$ cat src/rtl/mux_scan_ctrl.sv
// Scan controller for a dual 4-to-1 mux: steps sel through a..d, settles, samples, packs an 8-bit word.
// Optional change pulse on chg is built only when MUX_SCAN_CHG_EN is defined.
module mux_scan_ctrl #(
  parameter int unsigned SETTLE_CYCLES = 2,
  parameter int unsigned CW            = 4
) (
  input  logic       clk,
  input  logic       rst_n,
  input  logic       start,
  input  logic       cont,
  input  logic [1:0] mux_out,
  output logic [1:0] sel,
  output logic       str,
  output logic       busy,
  output logic [7:0] data,
  output logic       valid,
  output logic       chg
);

  localparam logic [CW-1:0] CNT_LAST = CW'(SETTLE_CYCLES - 1);

  typedef enum logic [1:0] {IDLE, SETTLE, DONE} state_t;

  state_t        state_q, state_d;
  logic [1:0]    k_q, k_d;
  logic [CW-1:0] cnt_q, cnt_d;
  logic [5:0]    shadow_q, shadow_d;
  logic          finish_c;
  logic [7:0]    scan_c;
  logic [1:0]    sel_d;
  logic          str_d, busy_d;

  // State register
  always_ff @(posedge clk or negedge rst_n) begin
    if (!rst_n) begin
      state_q  <= IDLE;
      k_q      <= 2'd0;
      cnt_q    <= '0;
      shadow_q <= 6'd0;
    end else begin
      state_q  <= state_d;
      k_q      <= k_d;
      cnt_q    <= cnt_d;
      shadow_q <= shadow_d;
    end
  end

  // Next-state, channel walk and per-channel sampling
  always_comb begin
    state_d  = state_q;
    k_d      = k_q;
    cnt_d    = cnt_q;
    shadow_d = shadow_q;
    finish_c = 1'b0;
    case (state_q)
      IDLE: begin
        if (start) begin
          state_d = SETTLE;
          k_d     = 2'd0;
          cnt_d   = '0;
        end
      end
      SETTLE: begin
        if (cnt_q == CNT_LAST) begin
          cnt_d = '0;
          case (k_q)
            2'd0: shadow_d[1:0] = mux_out;
            2'd1: shadow_d[3:2] = mux_out;
            2'd2: shadow_d[5:4] = mux_out;
            default: ;
          endcase
          if (k_q == 2'd3) begin
            finish_c = 1'b1;
            state_d  = DONE;
            k_d      = 2'd0;
          end else begin
            k_d = k_q + 2'd1;
          end
        end else begin
          cnt_d = cnt_q + CW'(1);
        end
      end
      DONE: begin
        k_d     = 2'd0;
        cnt_d   = '0;
        state_d = cont ? SETTLE : IDLE;
      end
      default: state_d = IDLE;
    endcase
  end

  // Mux-facing outputs decoded from the upcoming state so they register cleanly
  always_comb begin
    sel_d  = (state_d == SETTLE) ? k_d : 2'd0;
    str_d  = (state_d != SETTLE);
    busy_d = (state_d != IDLE);
  end

  // Channel d goes straight into the word; a..c come from the shadow
  assign scan_c = {mux_out, shadow_q};

  always_ff @(posedge clk or negedge rst_n) begin
    if (!rst_n) begin
      sel   <= 2'd0;
      str   <= 1'b1;
      busy  <= 1'b0;
      data  <= 8'h00;
      valid <= 1'b0;
    end else begin
      sel   <= sel_d;
      str   <= str_d;
      busy  <= busy_d;
      valid <= finish_c;
      if (finish_c) data <= scan_c;
    end
  end

`ifdef MUX_SCAN_CHG_EN
  // data still holds the previous word at the finishing edge, so it is the comparison register
  always_ff @(posedge clk or negedge rst_n) begin
    if (!rst_n) chg <= 1'b0;
    else        chg <= finish_c && (scan_c != data);
  end
`else
  assign chg = 1'b0;
`endif

endmodule

$ cat config.mk
export PLATFORM = asap7
export DESIGN_NAME = mux_scan_ctrl
export DESIGN_NICKNAME = d
export VERILOG_FILES = /design/src/rtl/mux_scan_ctrl.sv
export SDC_FILE = /design/constraint.sdc
export NUM_CORES = 1
export LEC_CHECK = 0
export BUFFER_PORTS_ARGS = -buffer_cell BUFx2_ASAP7_75t_R
export CORE_MARGIN = 0.75
export CORE_UTILIZATION = 40
export CORNER = TC
export CTS_BUF_LIST = BUFx16f_ASAP7_75t_R
export CTS_CLUSTER_SIZE = 24
export DETAILED_ROUTE_END_ITERATION = 10
export SYNTH_ARGS = -nofsm -noshare
export SYNTH_HDL_FRONTEND = slang
export SYNTH_SLANG_ARGS = --single-unit
$ cat constraint.sdc
# times in ps, capacitances in fF
create_clock -name clk -period 280 [get_ports clk]
set_input_delay 14 -clock clk [delete_from_list [all_inputs] [get_ports clk]]
set_output_delay 14 -clock clk [all_outputs]
set_load 2 [all_outputs]
==> results of run 1 <==
## cells by family (layout without fill, tap and decap cells)
kind of cell | count (synthesis) | in the layout
other | 2 | 27
AOI/OAI and AO/OA | 36 | 36
and+or+nand+nor | 33 | 33
DFF | 26 | 26
xor gates and xnor gates | 1 | 1
buffers and inverters | 33 | 53
## through the flow
stage	util (%)	hold slack [ps]	setup WS, ps	instances	power [W]
5_1_grt	51.2	10.1	28.2	226	0.000644
3_5_place_dp	48.8	37.4	38.1	221	0.000507
2_1_floorplan	-	-12.7	55.2	156	0.000461
4_1_cts	51.2	9.53	40.0	226	0.000622
3_3_place_gp	48.8	36.5	43.1	221	0.000503
6_report	51.2	9.60	38.5	226	0.000619
## where the power goes
| group | total (W) | internal, W | switching, W |
|---|---|---|---|
| clock | 0.000114 | 0.0000753 | 0.0000391 |
| sequential | 0.000219 | 0.000186 | 0.0000328 |
| combinational | 0.000285 | 0.000138 | 0.000147 |
| total | 0.000619 | 0.000400 | 0.000219 |
## cell usage in the layout, fill, tap and decap left out, types with 2 or more instances in the layout
cell type / count
DFFASRHQNx1: 26
TIEHIx1: 26
INVx1: 24
BUFx2: 19
OA21x2: 13
AO21x1: 11
AND2x2: 5
OR5x1: 5
OR4x1: 4
AND3x1: 4
OR3x1: 3
OAI21x1: 3
AO32x1: 3
BUFx16f: 3
BUFx3: 3
INVx2: 2
AND4x1: 2
NAND2x1: 2
AND4x2: 2
AO21x2: 2
OR2x2: 2
## sequential cells by signal (all words and copies together), names as in the netlist
signal,flops
busy,1
str,1
k_q,2
cnt_q,4
sel,2
shadow_q,6
state_q,2
data,8
## area by class of cell
type / instances / area [sq um] / area share (%)
timing repair buffer: 22 / 1.65 / 6.90
tap: 50 / 1.46 / 6.11
sequential: 26 / 9.86 / 41.3
multi-input combinational: 70 / 7.41 / 31.0
inverter: 27 / 1.30 / 5.44
clock inverter: 1 / 0.0583 / 0.244
tie: 27 / 1.18 / 4.95
clock buffer: 3 / 0.962 / 4.03
## metal layers
layer,track usage [%],share of wire (%),vias up,wire [microns]
M6,0,0,0,0
M4,1.44,6.4,18,21
M1,-,-,507,-
M7,0,0,-,0
M2,14.3,42,755,137
M5,2.65,4.2,0,14
M3,12.4,47,66,156
## final timing paths
path	start	end	slack [ps]	cells after the start
max in group asynchronous	rst_n	str$_DFF_PN1_	218	2
min reg2reg	shadow_q[3]$_DFFE_PN0P_	data[3]$_DFFE_PN0P_	72	2
max	cnt_q[0]$_DFFE_PN0P_	data[4]$_DFFE_PN0P_	39	4
max reg2reg	cnt_q[0]$_DFFE_PN0P_	data[4]$_DFFE_PN0P_	39	4
min in group clk	cont	str$_DFF_PN1_	10	3
min	rst_n	busy$_DFF_PN0_	10	2
## worst reg2reg max path: cells and delay by family (launching register included)
kind | cells | stage delay [ps]
buf+inv | 1 | 32
simple gates | 2 | 94
compound gates | 1 | 33
flops | 1 | 77
## what timing repair did
item | CTS | global route
hold buffers | 1 | 0
resized for setup | 0 | 0
endpoints found under the hold margin | 25 | 0
==> results.yml, run 1 <==
cts:
  h-tree-depth: 1
  clk_pin_slew_ps: 11
  clkSinkCount: 26
  cts_tree: "built"
  cts_buffer_depth: 2
  numCtsBuffers: 3
  cts_root_buffer: "BUFx16f"
  clk_latency_ps: 37
  postCtsSetupBuffers: 0
timing:
  finalCritPeriodShare_pct: 86.2
  min_period_ps: 241
  max_slew_margin_pct: 64.2
  setup_viol_count_final: 0
  hold_viol_final: 0
  rsz0062_at_grt: "false"
  slew_viol_final: 0
  worst_slew_pin_slew_ps: 115
  clock_skew_ps: 1.49
  timing.fmax_mhz: 4140
  fin_tns_setup_ps: 0
global_routing:
  grt_overflow: 0
  grt_max_degree: 27
  grt_use_total_pct: 6.31
  grt_pass1_wl_microns: 555
  first_global_vias: 1264
placed_design:
  place_congestion: 0.505
  io_buffers: 18
  dp_hpwl_microns: 255
  dpl-instance-area_sq_um: 22.8
power:
  powerDensity_nw_per_um2: 25900
  p_leak_nw: 15.3
  ir_drop_v: 0.00465
setup_path:
  worstSetupPathType: "flip-flop to flip-flop"
  crit_path_max_fanout: 10
  start_kind: "flip-flop"
  cp.arrival_ps: 272
  worstPathCellList: "INVx1, AND5x2, NAND2x2, OA21x2"
  critPathTopFamily: "simple AND/OR/NAND/NOR gates"
  crit_buf_inv: 1
  slowest_stage: "DFFASRHQNx1"
  max_stage_delay_ps: 77
  crit_required_ps: 311
  end_kind: "flip-flop"
synthesis:
  syn_area_sq_um: 19.4
  synthArstFlopShare_pct: 100
  synth_comb_area_leader: "compound AO/OA/AOI/OAI gates"
  synth.top_cell.area_share_pct: 50.8
  yosys-top-cells-area: "DFFASRHQNx1 (51%), OA21x2 (6.8%), INVx1 (5.4%)"
  yosysMostFrequentCell: "DFFASRHQNx1"
  synth.distinct_cells: 33
  synth-seq-cells: 26
  synth.largest_area_cell: "DFFASRHQNx1"
  synth.avg_cell_area_sq_um: 0.148
  synthFlopType: "DFFASRHQNx1"
  synth-seq-area-share_pct: 50.8
  yosysWarnings: 1
  synth-xor-area-share_pct: 0.827
  synthTopCellsByCount: "DFFASRHQNx1 (26), INVx1 (24), OA21x2 (13)"
  synth-compound-area-share_pct: 19.3
  synthSimpleGateAreaFrac_pct: 18.0
  syn_inst: 131
  synth_fa_ha_area_share_pct: 0
outcome:
  outcome: "finished clean"
final_layout:
  nets: 183
  n_antenna_cell: 0
  drive_gt1_share_pct: 33.0
  final_area_sq_um: 23.9
  area_growth_pct: 23.1
  fillers: 243
die:
  die_h_microns: 8.46
  num_rows: 25
  dieWidth_microns: 8.46
  start_util_pct: 41.6
  ios: 20
  dieArea_sq_um: 71.6
  coreArea_sq_um: 46.7
detailed_routing:
  drt_first_pass_iters: 2
  vias: 1346
  via_per_inst: 5.96
  wl_per_cell_microns: 1.46
  drtIter0Drc: 15
  routed_wl_microns: 330
  drc: 0
  antenna_left: 0
run:
  maxCapViolCount: 0
worst_hold_path:
  min_path_type: "input pin to asynchronous set/reset pin"
Power figures use the tool's default switching activity.
==> run 2: changes to the inputs <==
==> constraint.sdc (replaced) <==
# times in ps, capacitances in fF
create_clock -name clk -period 280 [get_ports clk]
set_input_delay 42 -clock clk [delete_from_list [all_inputs] [get_ports clk]]
set_output_delay 42 -clock clk [all_outputs]
set_load 2 [all_outputs]
==> results.yml, run 2 (synthesized netlist as in run 1, its figures left out) <==
cts:
  cts_buffer_depth: 2
  postCtsSetupBuffers: 0
  ctsHoldBuffers: 0
  clk_latency_ps: 37
  clk_pin_slew_ps: 11
  cts_tree: "built"
  clkSinkCount: 26
  cts_root_buffer: "BUFx16f"
  cts_resized: 0
  h-tree-depth: 1
  numCtsBuffers: 3
setup_path:
  start_kind: "flip-flop"
  max_stage_delay_ps: 77
  cp.arrival_ps: 261
  worstSetupPathType: "flip-flop to flip-flop"
  slowest_stage: "DFFASRHQNx1"
  crit_required_ps: 299
  crit_path_max_fanout: 7
  worstPathCellList: "INVx1, AND4x1, AND4x2, OA21x2"
  end_kind: "flip-flop"
timing:
  clock_skew_ps: 1.39
  setup_ws_ps: 38.5
  timing.fmax_mhz: 4140
  min_period_ps: 241
  worst_slew_pin_slew_ps: 114
  fin_tns_setup_ps: 0
  finalCritPeriodShare_pct: 86.2
  slew_viol_final: 0
  hold_viol_final: 0
  whs_ps: 22.0
  setup_viol_count_final: 0
  max_slew_margin_pct: 64.3
  rsz0062_at_grt: "false"
power:
  p_comb_share_pct: 46.1
  seqPwrFrac_pct: 35.4
  p_leak_nw: 15.2
  p_sw_w: 0.000220
  ir_drop_v: 0.00466
  switching_share_pct: 35.5
  cellInternalPower_w: 0.000399
  clockPowerShare_pct: 18.5
  powerDensity_nw_per_um2: 26000
final_layout:
  regMostFlops: "data"
  n_antenna_cell: 0
  largestRegisters: "data: 8 flops, shadow_q: 6 flops, cnt_q: 4 flops"
  final_cell_mix: "DFFASRHQNx1 (26), TIEHIx1 (26), INVx1 (24)"
  area_growth_pct: 22.7
  largest_reg_flops: 8
  nets: 182
  drive_gt1_share_pct: 32.6
die:
  dieArea_sq_um: 71.6
  ios: 20
  die_h_microns: 8.46
  dieWidth_microns: 8.46
  num_rows: 25
  start_util_pct: 41.6
  coreArea_sq_um: 46.7
run:
  maxCapViolCount: 0
detailed_routing:
  antenna_left: 0
  drc: 0
  routed_wl_microns: 330
  via_per_inst: 5.88
  drt_first_pass_iters: 2
  wl_per_cell_microns: 1.47
  wl_m4_microns: 21
  drtIter0Drc: 24
  vias: 1323
  wl_m2_microns: 137
  wl_m3_microns: 156
global_routing:
  first_global_vias: 1256
  grt_overflow: 0
  grt_use_total_pct: 6.32
  grt_pass1_wl_microns: 555
  grt_max_degree: 27
placed_design:
  place_ws_ps: 38.1
  place_congestion: 0.505
  dp_hpwl_microns: 255
  io_buffers: 18
outcome:
  outcome: "finished clean"
worst_hold_path:
  min_path_type: "input pin to asynchronous set/reset pin"
==> run 2: stage by stage <==
| step | cell area [sq um] | utilization (%) | power [W] | cells |
|---|---|---|---|---|
| final | 23.8 | 51.0 | 0.000619 | 225 |
| after global routing | 23.8 | 51.0 | 0.000644 | 225 |
| after CTS | 23.8 | 51.0 | 0.000621 | 225 |
| after detailed placement | 22.8 | 48.8 | 0.000507 | 221 |
| after global placement | 22.8 | 48.8 | 0.000503 | 221 |
| after floorplan | 20.5 | - | 0.000461 | 156 |
==> run 2: critical path: cells and delay by family (launching register included) <==
family	cells	cell delay, ps
simple gates	2	92
compound gates	1	23
buf+inv	1	31
flops	1	77
==> run 2: path summary, 6_finish.rpt <==
check                                     endpoint  cells after the start               startpoint  slack [ps]
hold reg to reg                data[3]$_DFFE_PN0P_                      2  shadow_q[3]$_DFFE_PN0P_          72
hold / removal                      busy$_DFF_PN0_                      1                    rst_n          22
setup reg to reg           shadow_q[4]$_DFFE_PN0P_                      4     cnt_q[0]$_DFFE_PN0P_          39
max in group asynchronous            str$_DFF_PN1_                      1                    rst_n         206
min in group clk                     str$_DFF_PN1_                      3                     cont          38
setup / recovery           shadow_q[4]$_DFFE_PN0P_                      4     cnt_q[0]$_DFFE_PN0P_          39
==> run 2: final cells by class <==
type	instances	area (sq um)
Clock buffer	3	0.962
Clock inverter	1	0.0583
Fill cell	243	22.9
Inverter	27	1.30
Multi-Input combinational cell	70	7.41
Sequential cell	26	9.86
Tap cell	50	1.46
Tie cell	27	1.18
Timing Repair Buffer	21	1.57
==> run 2: routing by layer <==
layer,vias up,GRT usage (%),share of wire [%]
M1,505,-,-
M2,733,14.3,42
M3,65,12.4,47
M4,20,1.44,6.4
M5,0,2.78,4.5
M6,0,0,0
M7,-,0,0
==> run 2: power groups by stage <==
stage	Clock, W	Combinational [W]	Sequential [W]
floorplan	0	0.000249	0.000212
global placement	0	0.000283	0.000220
detailed placement	0	0.000286	0.000221
CTS	0.000116	0.000287	0.000219
global route	0.000120	0.000302	0.000222
finish	0.000115	0.000285	0.000219
==> run 3: changes to the inputs <==
--- a/config.mk
+++ b/config.mk
@@ -5,6 +5,7 @@
 export SDC_FILE = /design/constraint.sdc
 export NUM_CORES = 1
 export LEC_CHECK = 0
+export ABC_AREA = 1
 export BUFFER_PORTS_ARGS = -buffer_cell BUFx2_ASAP7_75t_R
 export CORE_MARGIN = 0.75
 export CORE_UTILIZATION = 40
==> results.yml, run 3 <==
outcome:
  outcome: "finished clean"
cts:
  numCtsBuffers: 3
  clk_pin_slew_ps: 14
  cts_resized: 0
  clk_latency_ps: 39
  clkSinkCount: 26
  postCtsSetupBuffers: 0
  cts_root_buffer: "BUFx16f"
  h-tree-depth: 1
  cts_buffer_depth: 2
  ctsHoldBuffers: 0
  cts_tree: "built"
timing:
  min_period_ps: 239
  setup_ws_ps: 41.2
  whs_ps: 19.7
  clock_skew_ps: 3.50
  rsz0062_at_grt: "false"
  worst_slew_pin_slew_ps: 114
  slew_viol_final: 0
  finalCritPeriodShare_pct: 85.3
  setup_viol_count_final: 0
  timing.fmax_mhz: 4190
  hold_viol_final: 0
  fin_tns_setup_ps: 0
  max_slew_margin_pct: 64.5
power:
  powerDensity_nw_per_um2: 23100
  switching_share_pct: 42.6
  cellInternalPower_w: 0.000366
  p_comb_share_pct: 50.5
  seqPwrFrac_pct: 31.5
  clockPowerShare_pct: 17.9
  p_sw_w: 0.000272
  ir_drop_v: 0.00460
  p_leak_nw: 17.9
final_layout:
  stdcell_count: 255
  final_area_sq_um: 27.6
  regMostFlops: "data"
  n_antenna_cell: 0
  largestRegisters: "data: 8 flops, shadow_q: 6 flops, cnt_q: 4 flops"
  area_growth_pct: 20.5
  fillers: 314
  nets: 208
  final_cell_mix: "INVx1 (26), DFFASRHQNx1 (26), TIEHIx1 (26)"
  drive_gt1_share_pct: 26.4
  largest_reg_flops: 8
detailed_routing:
  drtIter0Drc: 27
  drc: 0
  wl_m2_microns: 128
  wl_m3_microns: 169
  drt_first_pass_iters: 2
  vias: 1281
  antenna_left: 0
  wl_m4_microns: 18
  via_per_inst: 5.02
  wl_per_cell_microns: 1.28
  routed_wl_microns: 327
placed_design:
  place_congestion: 0.534
  dp_hpwl_microns: 269
  io_buffers: 18
  dpl-instance-area_sq_um: 26.6
  place_ws_ps: 42.0
  placedCellCount: 251
setup_path:
  end_kind: "flip-flop"
  cp.arrival_ps: 269
  start_kind: "flip-flop"
  r2r_cells: 6
  crit-reg2reg-launch: "cnt_q[0]$_DFFE_PN0P_"
  slowest_stage: "DFFASRHQNx1"
  worstSetupPathType: "flip-flop to flip-flop"
  crit_required_ps: 311
  max_stage_delay_ps: 76
  crit_path_max_fanout: 11
  worstReg2RegEnd: "data[6]$_DFFE_PN0P_"
  rrSetupSlack_ps: 41
  worstPathCellList: "NOR2x2, NAND3x2, BUFx3, INVx8, AOI21x1, NOR2x1"
synthesis:
  synth.largest_area_cell: "DFFASRHQNx1"
  synth.avg_cell_area_sq_um: 0.149
  yosysWarnings: 1
  synth.distinct_cells: 29
  synthTopCellsByCount: "DFFASRHQNx1 (26), INVx1 (26), NOR2x1 (16)"
  synth-seq-cells: 26
  synthFlopType: "DFFASRHQNx1"
  yosys-top-cells-area: "DFFASRHQNx1 (43%), NOR2x1 (6.1%), NAND3x1 (5.6%)"
  synth-seq-area-share_pct: 43.0
  synth.top_cell.area_share_pct: 43.0
  syn_inst: 154
  syn_area_sq_um: 22.9
  synthArstFlopShare_pct: 100
die:
  dieWidth_microns: 9.07
  coreArea_sq_um: 55.1
  dieArea_sq_um: 82.2
  die_h_microns: 9.07
  num_rows: 27
  ios: 20
  start_util_pct: 41.6
run:
  maxCapViolCount: 0
global_routing:
  grt_max_degree: 27
  grt_use_total_pct: 5.69
  grt_pass1_wl_microns: 571
  first_global_vias: 1340
  grt_overflow: 0
worst_hold_path:
  min_path_type: "input pin to asynchronous set/reset pin"
[run 3: cell types whose count changed after synthesis, moves of 5 or more]
cell / change
AO21x1: -10
AOI21x1: +9
NAND2x1: +12
NAND3x1: +8
NOR2x1: +15
NOR3x1: +8
OA21x2: -13
OAI21x1: +6
OR5x1: -5
[run 3: per-layer routing]
metal | part of all wire [%] | vias up | global-route usage [%]
M2 | 39 | 707 | 11.8
M5 | 3.4 | 0 | 2.06
M3 | 52 | 35 | 12.2
M1 | - | 528 | -
M7 | 0 | - | 0
M6 | 0 | 0 | 0
M4 | 5.5 | 11 | 1.55
[run 3: critical path, delay by kind of cell, from the launching register on]
family | cells | cell delay (ps)
and+or+nand+nor | 3 | 88
DFF | 1 | 76
buffers and inverters | 2 | 50
AOI/OAI and AO/OA | 1 | 14
[run 3: worst max path at each step]
stage / to / from / slack, ps
2_1_floorplan: shadow_q[0]$_DFFE_PN0P_ / cnt_q[0]$_DFFE_PN0P_ / 61
3_3_place_gp: str$_DFF_PN1_ / state_q[0]$_DFF_PN0_ / 43
3_5_place_dp: data[5]$_DFFE_PN0P_ / cnt_q[0]$_DFFE_PN0P_ / 42
4_1_cts: data[5]$_DFFE_PN0P_ / cnt_q[0]$_DFFE_PN0P_ / 40
5_1_grt: data[6]$_DFFE_PN0P_ / cnt_q[0]$_DFFE_PN0P_ / 31
6_report: data[6]$_DFFE_PN0P_ / cnt_q[0]$_DFFE_PN0P_ / 41
[run 3: area by class of cell]
class                   instances  area [sq um]  share of cell area [%]
well taps                      54          1.57                    5.70
multi-input cells              86          10.3                    37.4
flip-flops and latches         26          9.86                    35.7
inverters                      33          1.74                    6.28
clock inverters                 1        0.0583                   0.211
repair buffers                 25          1.92                    6.97
tie cells                      27          1.18                    4.28
clock buffers                   3         0.962                    3.48
[run 3: power by group through the flow]
stage,logic [W],clock network [W],registers (W)
finish,0.000323,0.000114,0.000201
global route,0.000343,0.000120,0.000204
CTS,0.000327,0.000116,0.000202
detailed placement,0.000326,0,0.000204
global placement,0.000323,0,0.000203
floorplan,0.000272,0,0.000207
[run 3: logic make-up (layout without fill, tap and decap cells)]
| family | count (synthesis) | after routing | share of synthesized area, % |
|---|---|---|---|
| AO/OA/AOI/OAI | 22 | 22 | 11.3 |
| XOR/XNOR | 3 | 3 | 2.10 |
| buffers and inverters | 40 | 62 | 11.6 |
| flip-flops | 26 | 26 | 43.0 |
| other | 2 | 27 | 0.382 |
| AND/OR/NAND/NOR | 61 | 61 | 31.6 |
[run 3: stage by stage]
step           power [W]  utilization, %
2_1_floorplan   0.000479               -
6_report        0.000638            50.1
3_5_place_dp    0.000530            48.3
4_1_cts         0.000645            50.1
3_3_place_gp    0.000526            48.3
5_1_grt         0.000667            50.1
